[src/rtl/hsv_core_issue_scoreboard_if.sv]
// Issue-stage handshake bundle: upstream instruction, downstream release,
// writeback retirement, flush, and scoreboard status.
interface hsv_core_issue_scoreboard_if #(
  parameter int RegAmount = 32
);
  logic                 flush_req;
  logic                 valid_i;
  logic                 ready_o;
  logic [RegAmount-2:0] mask_i;
  logic [RegAmount-2:0] rd_mask_i;
  logic                 valid_o;
  logic                 ready_i;
  logic                 wb_valid;
  logic [RegAmount-2:0] wb_mask;
  logic [RegAmount-2:0] busy_mask;
  logic                 hazard_o;
  logic                 underflow_o;

  modport master (
    output flush_req, valid_i, mask_i, rd_mask_i, ready_i, wb_valid, wb_mask,
    input  ready_o, valid_o, busy_mask, hazard_o, underflow_o
  );

  modport slave (
    input  flush_req, valid_i, mask_i, rd_mask_i, ready_i, wb_valid, wb_mask,
    output ready_o, valid_o, busy_mask, hazard_o, underflow_o
  );
endinterface

[src/rtl/hsv_core_issue_scoreboard.sv]
// Issue-stage register scoreboard: counts in-flight writes per architectural
// register and holds an instruction until none of its registers are busy.
module hsv_core_issue_scoreboard #(
  parameter int RegAmount  = 32,
  parameter int MaxPending = 3
) (
  input logic                        clk_core,
  input logic                        rst_core,
  hsv_core_issue_scoreboard_if.slave sb
);
  localparam int MW = RegAmount - 1;
  localparam int CW = $clog2(MaxPending + 1);
  localparam logic [CW-1:0] CntMax = CW'(MaxPending);
  localparam logic [CW-1:0] CntOne = CW'(1);

  logic [CW-1:0] cnt_q [MW];
  logic [CW-1:0] cnt_d [MW];
  logic [MW-1:0] busy_q;
  logic [MW-1:0] busy_d;
  logic [MW-1:0] full_s;
  logic          underflow_q;
  logic          underflow_d;
  logic          hazard_s;
  logic          fire_s;
  logic          release_s;

  // Hazard is judged on registered counts only; a same-cycle writeback does not bypass.
  always_comb begin
    full_s = '0;
    for (int i = 0; i < MW; i++) begin
      full_s[i] = (cnt_q[i] == CntMax);
    end
    hazard_s  = (|(sb.mask_i & busy_q)) | (|(sb.rd_mask_i & full_s));
    release_s = sb.valid_i & ~hazard_s & ~sb.flush_req & ~rst_core;
    fire_s    = release_s & sb.ready_i;
  end

  assign sb.valid_o     = release_s;
  assign sb.ready_o     = fire_s;
  assign sb.hazard_o    = sb.valid_i & hazard_s & ~rst_core;
  assign sb.busy_mask   = busy_q;
  assign sb.underflow_o = underflow_q;

  // Per-register counter next state; flush wipes counts and ignores writebacks.
  always_comb begin
    underflow_d = underflow_q;
    busy_d      = '0;
    for (int i = 0; i < MW; i++) begin
      cnt_d[i] = cnt_q[i];
      if (sb.flush_req) begin
        cnt_d[i] = '0;
      end else begin
        case ({fire_s & sb.rd_mask_i[i],
               sb.wb_valid & sb.wb_mask[i] & (cnt_q[i] != '0)})
          2'b10:   cnt_d[i] = cnt_q[i] + CntOne;
          2'b01:   cnt_d[i] = cnt_q[i] - CntOne;
          default: cnt_d[i] = cnt_q[i];
        endcase
        if (sb.wb_valid && sb.wb_mask[i] && (cnt_q[i] == '0)) begin
          underflow_d = 1'b1;
        end else begin
          underflow_d = underflow_d;
        end
      end
      busy_d[i] = (cnt_d[i] != '0);
    end
  end

  // State registers with synchronous reset.
  always_ff @(posedge clk_core) begin
    if (rst_core) begin
      for (int i = 0; i < MW; i++) begin
        cnt_q[i] <= '0;
      end
      busy_q      <= '0;
      underflow_q <= 1'b0;
    end else begin
      for (int i = 0; i < MW; i++) begin
        cnt_q[i] <= cnt_d[i];
      end
      busy_q      <= busy_d;
      underflow_q <= underflow_d;
    end
  end
endmodule

[src/flat_wrapper.sv]
// flat-port wrapper written by rule: the top's interface ports become plain ports
module hsv_core_issue_scoreboard_flat 
#(
  parameter int RegAmount  = 32,
  parameter int MaxPending = 3
)
  (clk_core, rst_core, sb_flush_req, sb_valid_i, sb_mask_i, sb_rd_mask_i, sb_ready_i, sb_wb_valid, sb_wb_mask, sb_ready_o, sb_valid_o, sb_busy_mask, sb_hazard_o, sb_underflow_o);
  hsv_core_issue_scoreboard_if #(.RegAmount(RegAmount)) sb_i ();
  input logic clk_core;
  input logic rst_core;
  input wire logic [$bits(sb_i.flush_req)-1:0] sb_flush_req;
  input wire logic [$bits(sb_i.valid_i)-1:0] sb_valid_i;
  input wire logic [$bits(sb_i.mask_i)-1:0] sb_mask_i;
  input wire logic [$bits(sb_i.rd_mask_i)-1:0] sb_rd_mask_i;
  input wire logic [$bits(sb_i.ready_i)-1:0] sb_ready_i;
  input wire logic [$bits(sb_i.wb_valid)-1:0] sb_wb_valid;
  input wire logic [$bits(sb_i.wb_mask)-1:0] sb_wb_mask;
  output wire logic [$bits(sb_i.ready_o)-1:0] sb_ready_o;
  output wire logic [$bits(sb_i.valid_o)-1:0] sb_valid_o;
  output wire logic [$bits(sb_i.busy_mask)-1:0] sb_busy_mask;
  output wire logic [$bits(sb_i.hazard_o)-1:0] sb_hazard_o;
  output wire logic [$bits(sb_i.underflow_o)-1:0] sb_underflow_o;
  assign sb_i.flush_req = sb_flush_req;
  assign sb_i.valid_i = sb_valid_i;
  assign sb_i.mask_i = sb_mask_i;
  assign sb_i.rd_mask_i = sb_rd_mask_i;
  assign sb_i.ready_i = sb_ready_i;
  assign sb_i.wb_valid = sb_wb_valid;
  assign sb_i.wb_mask = sb_wb_mask;
  assign sb_ready_o = sb_i.ready_o;
  assign sb_valid_o = sb_i.valid_o;
  assign sb_busy_mask = sb_i.busy_mask;
  assign sb_hazard_o = sb_i.hazard_o;
  assign sb_underflow_o = sb_i.underflow_o;
  hsv_core_issue_scoreboard #(.RegAmount(RegAmount), .MaxPending(MaxPending)) u_core (.clk_core(clk_core), .rst_core(rst_core), .sb(sb_i));
endmodule
[config.mk]
export PLATFORM = asap7
export DESIGN_NAME = hsv_core_issue_scoreboard_flat
export DESIGN_NICKNAME = d
export VERILOG_FILES = /design/src/rtl/hsv_core_issue_scoreboard_if.sv /design/src/rtl/hsv_core_issue_scoreboard.sv /design/src/flat_wrapper.sv
export SDC_FILE = /design/constraint.sdc
export NUM_CORES = 1
export LEC_CHECK = 0
export BUFFER_PORTS_ARGS = -buffer_cell BUFx2_ASAP7_75t_R
export CORE_UTILIZATION = 58
export CORNER = TC
export CTS_BUF_LIST = BUFx2_ASAP7_75t_R
export CTS_CLUSTER_SIZE = 40
export DETAILED_ROUTE_END_ITERATION = 8
export HOLD_SLACK_MARGIN = 10.0
export PLACE_DENSITY = 0.92
export SKIP_CTS_REPAIR_TIMING = 1
export SLEW_MARGIN = 20
export SYNTH_ARGS = -nofsm -noshare
export SYNTH_HDL_FRONTEND = slang
export SYNTH_SLANG_ARGS = --single-unit
[constraint.sdc]
# times in ps, capacitances in fF
create_clock -name clk_core -period 410 [get_ports clk_core]
set_clock_uncertainty 10 [all_clocks]
set_input_delay 41 -clock clk_core [delete_from_list [all_inputs] [get_ports clk_core]]
set_output_delay 41 -clock clk_core [all_outputs]
set_load 2 [all_outputs]
==> results.ini, run 1 <==
[timing]
min_period_ps=416.2
finalSetupViolations=1
holdWs_ps=12.91
rsz0062_at_grt=true
tightestPinTransition_ps=174.1
max_freq_ghz=2.403
maxSlewHeadroom=0.4558
min_period_over_period=1.015
drv_slew=0
setup_ws_ps=-6.176
hold_violations=0

[grt]
grt_use_total=0.1273
overflow=0
grt_pass1_wl_microns=3400
grt_pass1_vias=6929
grt_max_degree=76

[critical_path]
arrival_ps=365
crit_family=simple AND/OR/NAND/NOR gates
max_stage_delay_ps=62
timing.critical_path.mode_cell=OR4x1
required_ps=359
r2r_setup_slack_ps=28
start_kind=flip-flop
cpMaxStageDelayCell=DFFHQNx1
path_max_fanout=4
end_kind=output port
path_buf_inv=2
crit_type=reg2out
path_cells=INVx2 -> AO22x1 -> OR4x1 -> OR4x1 -> OR3x2 -> OA211x2 -> BUFx3

[route]
drt_iter0_markers=281
ant_nets=0
wl_microns=2278
drcViolationCount=0
wl_per_cell_microns=2.212
vias=8130
drt-vias-per-instance=7.893
first_pass_iters=4

[power_and_ir_drop]
power_density_nw_per_um2=4661
vdd_drop_max_mv=1.635
total_power_mw=0.4947
p_leak_nw=103.5

[placement]
port_buffers=133
dp_hpwl_microns=1680
dp_cells=949
place.gp.congestion=0.5707
place_ws_ps=56.01

[layout]
register_area_sq_um=27.41
final_cells=1030
multi_input_area_sq_um=54.09
antenna_cells=0
area_growth_pct=18.47
fin_nets=1034
post-route-util=0.7064
n_fill_cell=752
drive_above_1_share=0.4096

[logic_synthesis]
yosysTopAreaCell=DFFHQNx1
ys_top_cells_by_area=DFFHQNx1, AO21x1, OA21x2
synth_most_common_cell=DFFHQNx1
ys_top_cells_by_count=DFFHQNx1, INVx1, AO21x1, OA21x2, NOR2x1
yosys.area.top_type_share=0.3060
syn_nets=855
yosys_most_used_dff=DFFHQNx1
yosys_warnings=2
syn-instance-count=756
avgSynthCellArea_sq_um=0.1185
synth.distinct_cells=34
netlist_area_sq_um=89.58
ys_ff_latch=94
seq_area_frac_synth=0.3060
synthArstFlopShare=0

[clocking]
clk_latency_ps=73
cts_buffers=9
root_buffer=BUFx2
htreeDepth=3
cts_tree=built
clkSlewWorstSetupHoldPaths_ps=48
ctsLongestPathBuffers=2
cts_sinks=94

[run]
timing.max_cap.violations=0

[outcome]
violations=negative setup slack
status=finished with violations

[floorplan]
io_pins=134
start_util=0.5962
die_height_microns=14.43
fp-row-count=45
die_w_microns=14.43
dieArea_sq_um=208.1
core_sq_um=150.2

[worst_hold_path]
hp-class=in2reg

[kinds of logic (layout without fill, tap and decap cells)]
logic type / count (synthesis) / count (layout) / synth area share
flops: 94 / 94 / 0.3060
buf+inv: 146 / 329 / 0.09115
simple gates: 265 / 266 / 0.3058
compound gates: 251 / 251 / 0.2970
[cell usage in the layout (no fill, tap or decap), types with 22 or more instances in the layout]
cell type,count
AND2x2,34
AND4x1,35
AO21x1,88
AO32x1,29
BUFx2,190
BUFx3,27
DFFHQNx1,94
INVx1,89
NAND2x1,34
NAND3x1,29
NOR2x1,53
OA21x2,64
OAI21x1,26
OR5x1,22
[final timing paths]
path,cells past startpoint,to,from
max,7,sb_hazard_o,u_core.sb.busy_mask[25]$_SDFF_PP0_
min,4,u_core.cnt_q[0][32]$_SDFF_PP0_,sb_rd_mask_i[16]
max reg2reg,9,u_core.cnt_q[0][27]$_SDFF_PP0_,u_core.sb.busy_mask[25]$_SDFF_PP0_
min reg2reg,2,u_core.sb.underflow_o$_SDFF_PP0_,u_core.sb.underflow_o$_SDFF_PP0_
[where the power goes]
part	leakage (nW)	total (mW)	internal, mW	switching [mW]
Sequential	20.6	0.272	0.271	0.00120
Clock	1.04	0.121	0.0291	0.0921
Combinational	81.9	0.101	0.0430	0.0582
Total	104	0.495	0.343	0.151
[tightest hold or removal path: cells and delay by family]
kind / cells / cell delay [ps]
AO/OA/AOI/OAI: 1 / 22
AND/OR/NAND/NOR: 2 / 37
buffers and inverters: 1 / 17
[per-layer routing]
metal | vias to the layer above | track usage | wire (microns)
M1 | 3109 | - | -
M2 | 4188 | 0.2967 | 730
M3 | 749 | 0.2445 | 1078
M4 | 82 | 0.04131 | 385
M5 | 2 | 0.03910 | 80
M6 | 0 | 0 | 3
M7 | - | 0 | 0
[state kept, by name (all words and copies together) (netlist names)]
register	cells
u_core.sb.busy_mask	31
u_core.cnt_q	62
u_core.sb.underflow_o	1
[area by class of cell]
type,count,share of cell area
multi-input cells,517,0.5097
well taps,90,0.02473
clock buffers,10,0.006869
repair buffers,213,0.1539
clock inverters,6,0.003572
inverters,100,0.04300
flip-flops and latches,94,0.2583
[stage by stage]
step	cell area [sq um]	setup TNS [ps]
2_1_floorplan	89.58	0
3_3_place_gp	99.99	0
3_5_place_dp	99.99	0
4_1_cts	101.1	-35.71
5_1_grt	106.1	-36.46
6_report	106.1	-6.176
No activity file was read; power rests on OpenSTA's default activity.
==> inputs of run 2 (changes only) <==
- TNS_END_PERCENT: default -> 20
==> run 2 against run 1 <==
The flow still finishes with violations (negative setup slack); fmax grew 0.20%; clock-buffer cell count is the same; non-clock buffer count shrank 1; setup slack gained 0.83 ps; worst hold slack gained 0.59 ps; global-route usage is the same; register-to-register slack gained 15 ps; wire length shrank 0.31%; critical path type unchanged; largest cell class unchanged.
==> results.ini, run 2 (synthesis results as in run 1) <==
[floorplan]
fp-row-count=45
start_util=0.5962
die_height_microns=14.43
core_sq_um=150.2
io_pins=134
dieArea_sq_um=208.1
die_w_microns=14.43

[critical_path]
timing.rr.end=u_core.cnt_q[0][47]$_SDFF_PP0_
r2r_setup_slack_ps=44
max_stage_delay_ps=62
timing.critical_path.mode_cell=OR4x1
ff2ff_path_depth=8
start_kind=flip-flop
crit_cells=7
cpMaxStageDelayCell=DFFHQNx1
path_buf_inv=2
path_cells=INVx2 -> AO22x1 -> OR4x1 -> OR4x1 -> OR3x2 -> OA211x2 -> BUFx3
arrival_ps=364
path_max_fanout=4
required_ps=359
r2r-start=u_core.sb.busy_mask[25]$_SDFF_PP0_
end_kind=output port
crit_type=reg2out
crit_family=simple AND/OR/NAND/NOR gates

[layout]
fin_nets=1033
regMostFlops=u_core.cnt_q
mostFrequentLayoutCell=BUFx2
register_area_sq_um=27.41
drive_above_1_share=0.4089
final_cells=1029
area_growth_pct=18.37
antenna_cells=0
layout_common_cells=BUFx2, DFFHQNx1, INVx1
largest_reg_flops=62
multi_input_area_sq_um=54.09
n_fill_cell=753

[grt]
grt_max_degree=76
grt_pass1_vias=6929
overflow=0
grt_use_total=0.1273
grt_pass1_wl_microns=3400

[clocking]
cts_sinks=94
clk_latency_ps=73
clkSlewWorstSetupHoldPaths_ps=49
root_buffer=BUFx2
htreeDepth=3
ctsLongestPathBuffers=2
cts_tree=built
cts_buffers=9

[timing]
setup_ws_ps=-5.346
tns_ps=-5.346
hold_violations=0
max_freq_ghz=2.408
rsz0062_at_grt=true
tightestPinTransition_ps=173.6
finalSetupViolations=1
min_period_ps=415.3
min_period_over_period=1.013
maxSlewHeadroom=0.4574
drv_slew=0

[power_and_ir_drop]
total_power_mw=0.4941
p_leak_nw=103.4
vdd_drop_max_mv=1.640
power_density_nw_per_um2=4660

[worst_hold_path]
hp-class=in2reg
holdPathEnd=u_core.cnt_q[0][32]$_SDFF_PP0_
min-delay-start=sb_rd_mask_i[16]
holdPathStages=4

[placement]
place.gp.congestion=0.5707
port_buffers=133
place_ws_ps=56.01
dp_hpwl_microns=1680
dp_cells=949

[route]
ant_nets=0
first_pass_iters=4
drcViolationCount=0
drt-vias-per-instance=7.835
wl_per_cell_microns=2.207
drt_iter0_markers=260
wl_microns=2271
vias=8062

[outcome]
status=finished with violations
violations=negative setup slack

[run]
timing.max_cap.violations=0

## run 2: tightest hold or removal path, stage by stage
cell	delay [ps]
BUFx2	17
AND4x1	22
AO21x1	22
AND3x1	15
## run 2: power breakdown
| part | total, mW | switching (mW) | internal [mW] | leakage, nW |
|---|---|---|---|---|
| Clock | 0.121 | 0.0922 | 0.0291 | 1.04 |
| Sequential | 0.272 | 0.00120 | 0.271 | 20.6 |
| Combinational | 0.101 | 0.0579 | 0.0426 | 81.7 |
| Total | 0.494 | 0.151 | 0.343 | 103 |
## run 2: area by class of cell
type                            count  share of cell area
Clock buffer                       10            0.006875
Clock inverter                      6            0.003575
Inverter                          100             0.04304
Multi-Input combinational cell    517              0.5101
Sequential cell                    94              0.2585
Tap cell                           90             0.02475
Timing Repair Buffer              212              0.1532
## run 2: per-layer routing
metal	GRT usage	vias up	wire length, microns
M1	-	3107	-
M6	0	0	0
M4	0.04131	80	381
M7	0	-	0
M5	0.03910	0	79
M3	0.2445	743	1077
M2	0.2967	4132	731
## run 2: metrics by stage
stage                     hold slack, ps  instance area [sq um]    util
after floorplan                    47.59                  89.58       -
after global placement             59.49                  99.99  0.6655
after detailed placement           60.58                  99.99  0.6655
after CTS                         -13.94                  101.1  0.6729
after global routing               10.04                  106.0  0.7058
final                              13.49                  106.0  0.7058
## run 2: worst max path at each step
stage                                                   from  slack (ps)                        endpoint
after floorplan           u_core.sb.busy_mask[21]$_SDFF_PP0_          59                      sb_ready_o
after global placement    u_core.sb.busy_mask[21]$_SDFF_PP0_          60  u_core.cnt_q[0][58]$_SDFF_PP0_
after detailed placement  u_core.sb.busy_mask[21]$_SDFF_PP0_          56  u_core.cnt_q[0][36]$_SDFF_PP0_
after CTS                 u_core.sb.busy_mask[21]$_SDFF_PP0_         -17                     sb_hazard_o
after global routing      u_core.sb.busy_mask[21]$_SDFF_PP0_         -19                     sb_hazard_o
final                     u_core.sb.busy_mask[25]$_SDFF_PP0_          -5                     sb_hazard_o
==> inputs of run 3 (changes only) <==
- ABC_AREA: default -> 1
- CORE_UTILIZATION: 58 -> 59
==> run 3 against run 2 <==
The flow now finishes without violations; wire length decreased by 8.1%; synthesized cell count increased by 23%; register-to-register slack got worse by 36 ps; critical path type unchanged; largest power group unchanged; flip-flop and latch count unchanged; critical endpoint is now sb_ready_o; synthesized area increased by 20%.
==> results.ini, run 3 <==
[timing]
tightestPinTransition_ps=142.3
hold_violations=0
max_freq_ghz=2.481
maxSlewHeadroom=0.5552
drv_slew=0
rsz0062_at_grt=true
min_period_over_period=0.9832
finalSetupViolations=0
min_period_ps=403.1

[grt]
grt_pass1_vias=7090
grt_util_m2=0.2265
grt_max_degree=33
grt_use_total=0.1040
use_m3=0.2147
overflow=0
busiest_layer=M2
gr-usage-m4=0.03163
grt_pass1_wl_microns=3238

[power_and_ir_drop]
combinationalPowerShare=0.186
p_int_mw=0.3370
power_density_nw_per_um2=3914
p_leak_nw=123.8
p_switching_mw=0.1509
pwr-share-clk=0.255
seq_power_share=0.559
vdd_drop_max_mv=1.538
power_switching_share=0.3092
total_power_mw=0.4880

[layout]
area_growth_pct=16.45
post-route-util=0.7010
n_fill_cell=864
final_cells=1224
layout_common_cells=BUFx2, INVx1, NAND2x1
fin_nets=1220
mostFrequentLayoutCell=BUFx2
drive_above_1_share=0.4316
antenna_cells=0
regMostFlops=u_core.cnt_q
largest_reg_flops=62

[floorplan]
core_sq_um=177.9
fp-row-count=49
dieArea_sq_um=239.4
die_w_microns=15.47
start_util=0.6020
die_height_microns=15.47
io_pins=134

[route]
drt_iter0_markers=89
wl_per_cell_microns=1.705
first_pass_iters=4
drcViolationCount=0
wl_microns=2087
drt-vias-per-instance=6.107
vias=7475
ant_nets=0

[clocking]
htreeDepth=3
clk_latency_ps=72
cts_buffers=9
root_buffer=BUFx2
cts_tree=built
clkSlewWorstSetupHoldPaths_ps=47
cts_sinks=94
ctsLongestPathBuffers=2

[logic_synthesis]
ys_top_cells_by_area=DFFHQNx1, NAND2x1, NAND2x2
yosys.area.top_type_share=0.2560
avgSynthCellArea_sq_um=0.1155
synth_most_common_cell=INVx1
seq_area_frac_synth=0.2560
yosys_warnings=2
ys_ff_latch=94
synth.distinct_cells=25
ys_top_cells_by_count=INVx1, NAND2x1, DFFHQNx1, INVx2, NOR2x1
syn_nets=1026
yosysTopAreaCell=DFFHQNx1
netlist_area_sq_um=107.1
syn-instance-count=927
synthArstFlopShare=0
yosys_most_used_dff=DFFHQNx1

[placement]
port_buffers=133
dp_hpwl_microns=1705
dp_cells=1147
place.gp.congestion=0.6102

[critical_path]
cpMaxStageDelayCell=DFFHQNx1
r2r_setup_slack_ps=8
r2r-start=u_core.cnt_q[0][0]$_SDFF_PP0_
critPathLaunch=u_core.cnt_q[0][0]$_SDFF_PP0_
ff2ff_path_depth=16
endpoint=sb_ready_o
max_stage_delay_ps=77
path_cells=NOR2x2 -> NAND2x1 -> NAND2x1 -> NOR2x1 -> NAND2x1 -> NOR2x1 -> NAND2x2 -> NOR3x2 -> BUFx6f -> NAND2x2 -> INVx1 -> BUFx3
timing.rr.end=u_core.sb.busy_mask[13]$_SDFF_PP0_
crit_type=reg2out
arrival_ps=352
path_max_fanout=6
start_kind=flip-flop
timing.critical_path.mode_cell=NAND2x1
end_kind=output port
required_ps=359

[worst_hold_path]
hp-class=in2reg

[run]
timing.max_cap.violations=0

[outcome]
status=finished, final reports clean

[run 3: logic make-up after synthesis]
logic type             share of synthesized area
buffers and inverters                     0.1318
AO/OA/AOI/OAI                             0.1244
flip-flops                                0.2560
AND/OR/NAND/NOR                           0.4878
[run 3: layer usage]
| layer | wire length [microns] | vias to the layer above |
|---|---|---|
| M2 | 752 | 3878 |
| M6 | 0 | 0 |
| M1 | - | 3127 |
| M4 | 219 | 69 |
| M3 | 1041 | 401 |
| M5 | 73 | 0 |
| M7 | 0 | - |
[run 3: per-stage QoR]
step	hold slack, ps	instance area [sq um]	setup TNS, ps	setup slack (ps)
after detailed placement	48.83	118.5	0	27.89
after global placement	48.84	118.5	0	30.70
after global routing	9.247	124.7	-22.61	-12.03
after CTS	-33.53	119.7	-63.67	-41.71
after floorplan	26.92	107.1	0	76.73
final	15.38	124.7	0	6.894
[run 3: power by group through the flow]
stage               registers (mW)  clock network, mW  logic (mW)
floorplan                    0.285                  0      0.0544
global placement             0.285                  0      0.0824
detailed placement           0.285                  0      0.0830
CTS                          0.273              0.126      0.0833
global route                 0.273              0.134      0.0946
finish                       0.273              0.124      0.0909
[run 3: cell type report]
cell class,count,area [sq um],area share
Clock inverter,7,0.5103,0.004092
Sequential cell,94,27.41,0.2198
Inverter,238,11.71,0.09388
Tap cell,98,2.858,0.02292
Timing Repair Buffer,203,15.94,0.1278
Multi-Input combinational cell,575,65.62,0.5262
Clock buffer,9,0.6561,0.005261
[run 3: how the worst min path moves through the flow]
stage,end,startpoint,cells past startpoint
3_3_place_gp,u_core.sb.underflow_o$_SDFF_PP0_,u_core.sb.underflow_o$_SDFF_PP0_,1
4_1_cts,u_core.sb.underflow_o$_SDFF_PP0_,rst_core,2
6_report,u_core.cnt_q[0][30]$_SDFF_PP0_,sb_rd_mask_i[15],5
5_1_grt,u_core.cnt_q[0][36]$_SDFF_PP0_,sb_rd_mask_i[18],6
3_5_place_dp,u_core.sb.underflow_o$_SDFF_PP0_,u_core.sb.underflow_o$_SDFF_PP0_,1
2_1_floorplan,u_core.sb.underflow_o$_SDFF_PP0_,rst_core,1
[run 3: critical path, delay by kind of cell, from the launching register on]
family | cells | cell delay (ps)
buffers and inverters | 3 | 57
and+or+nand+nor | 9 | 144
DFF | 1 | 77
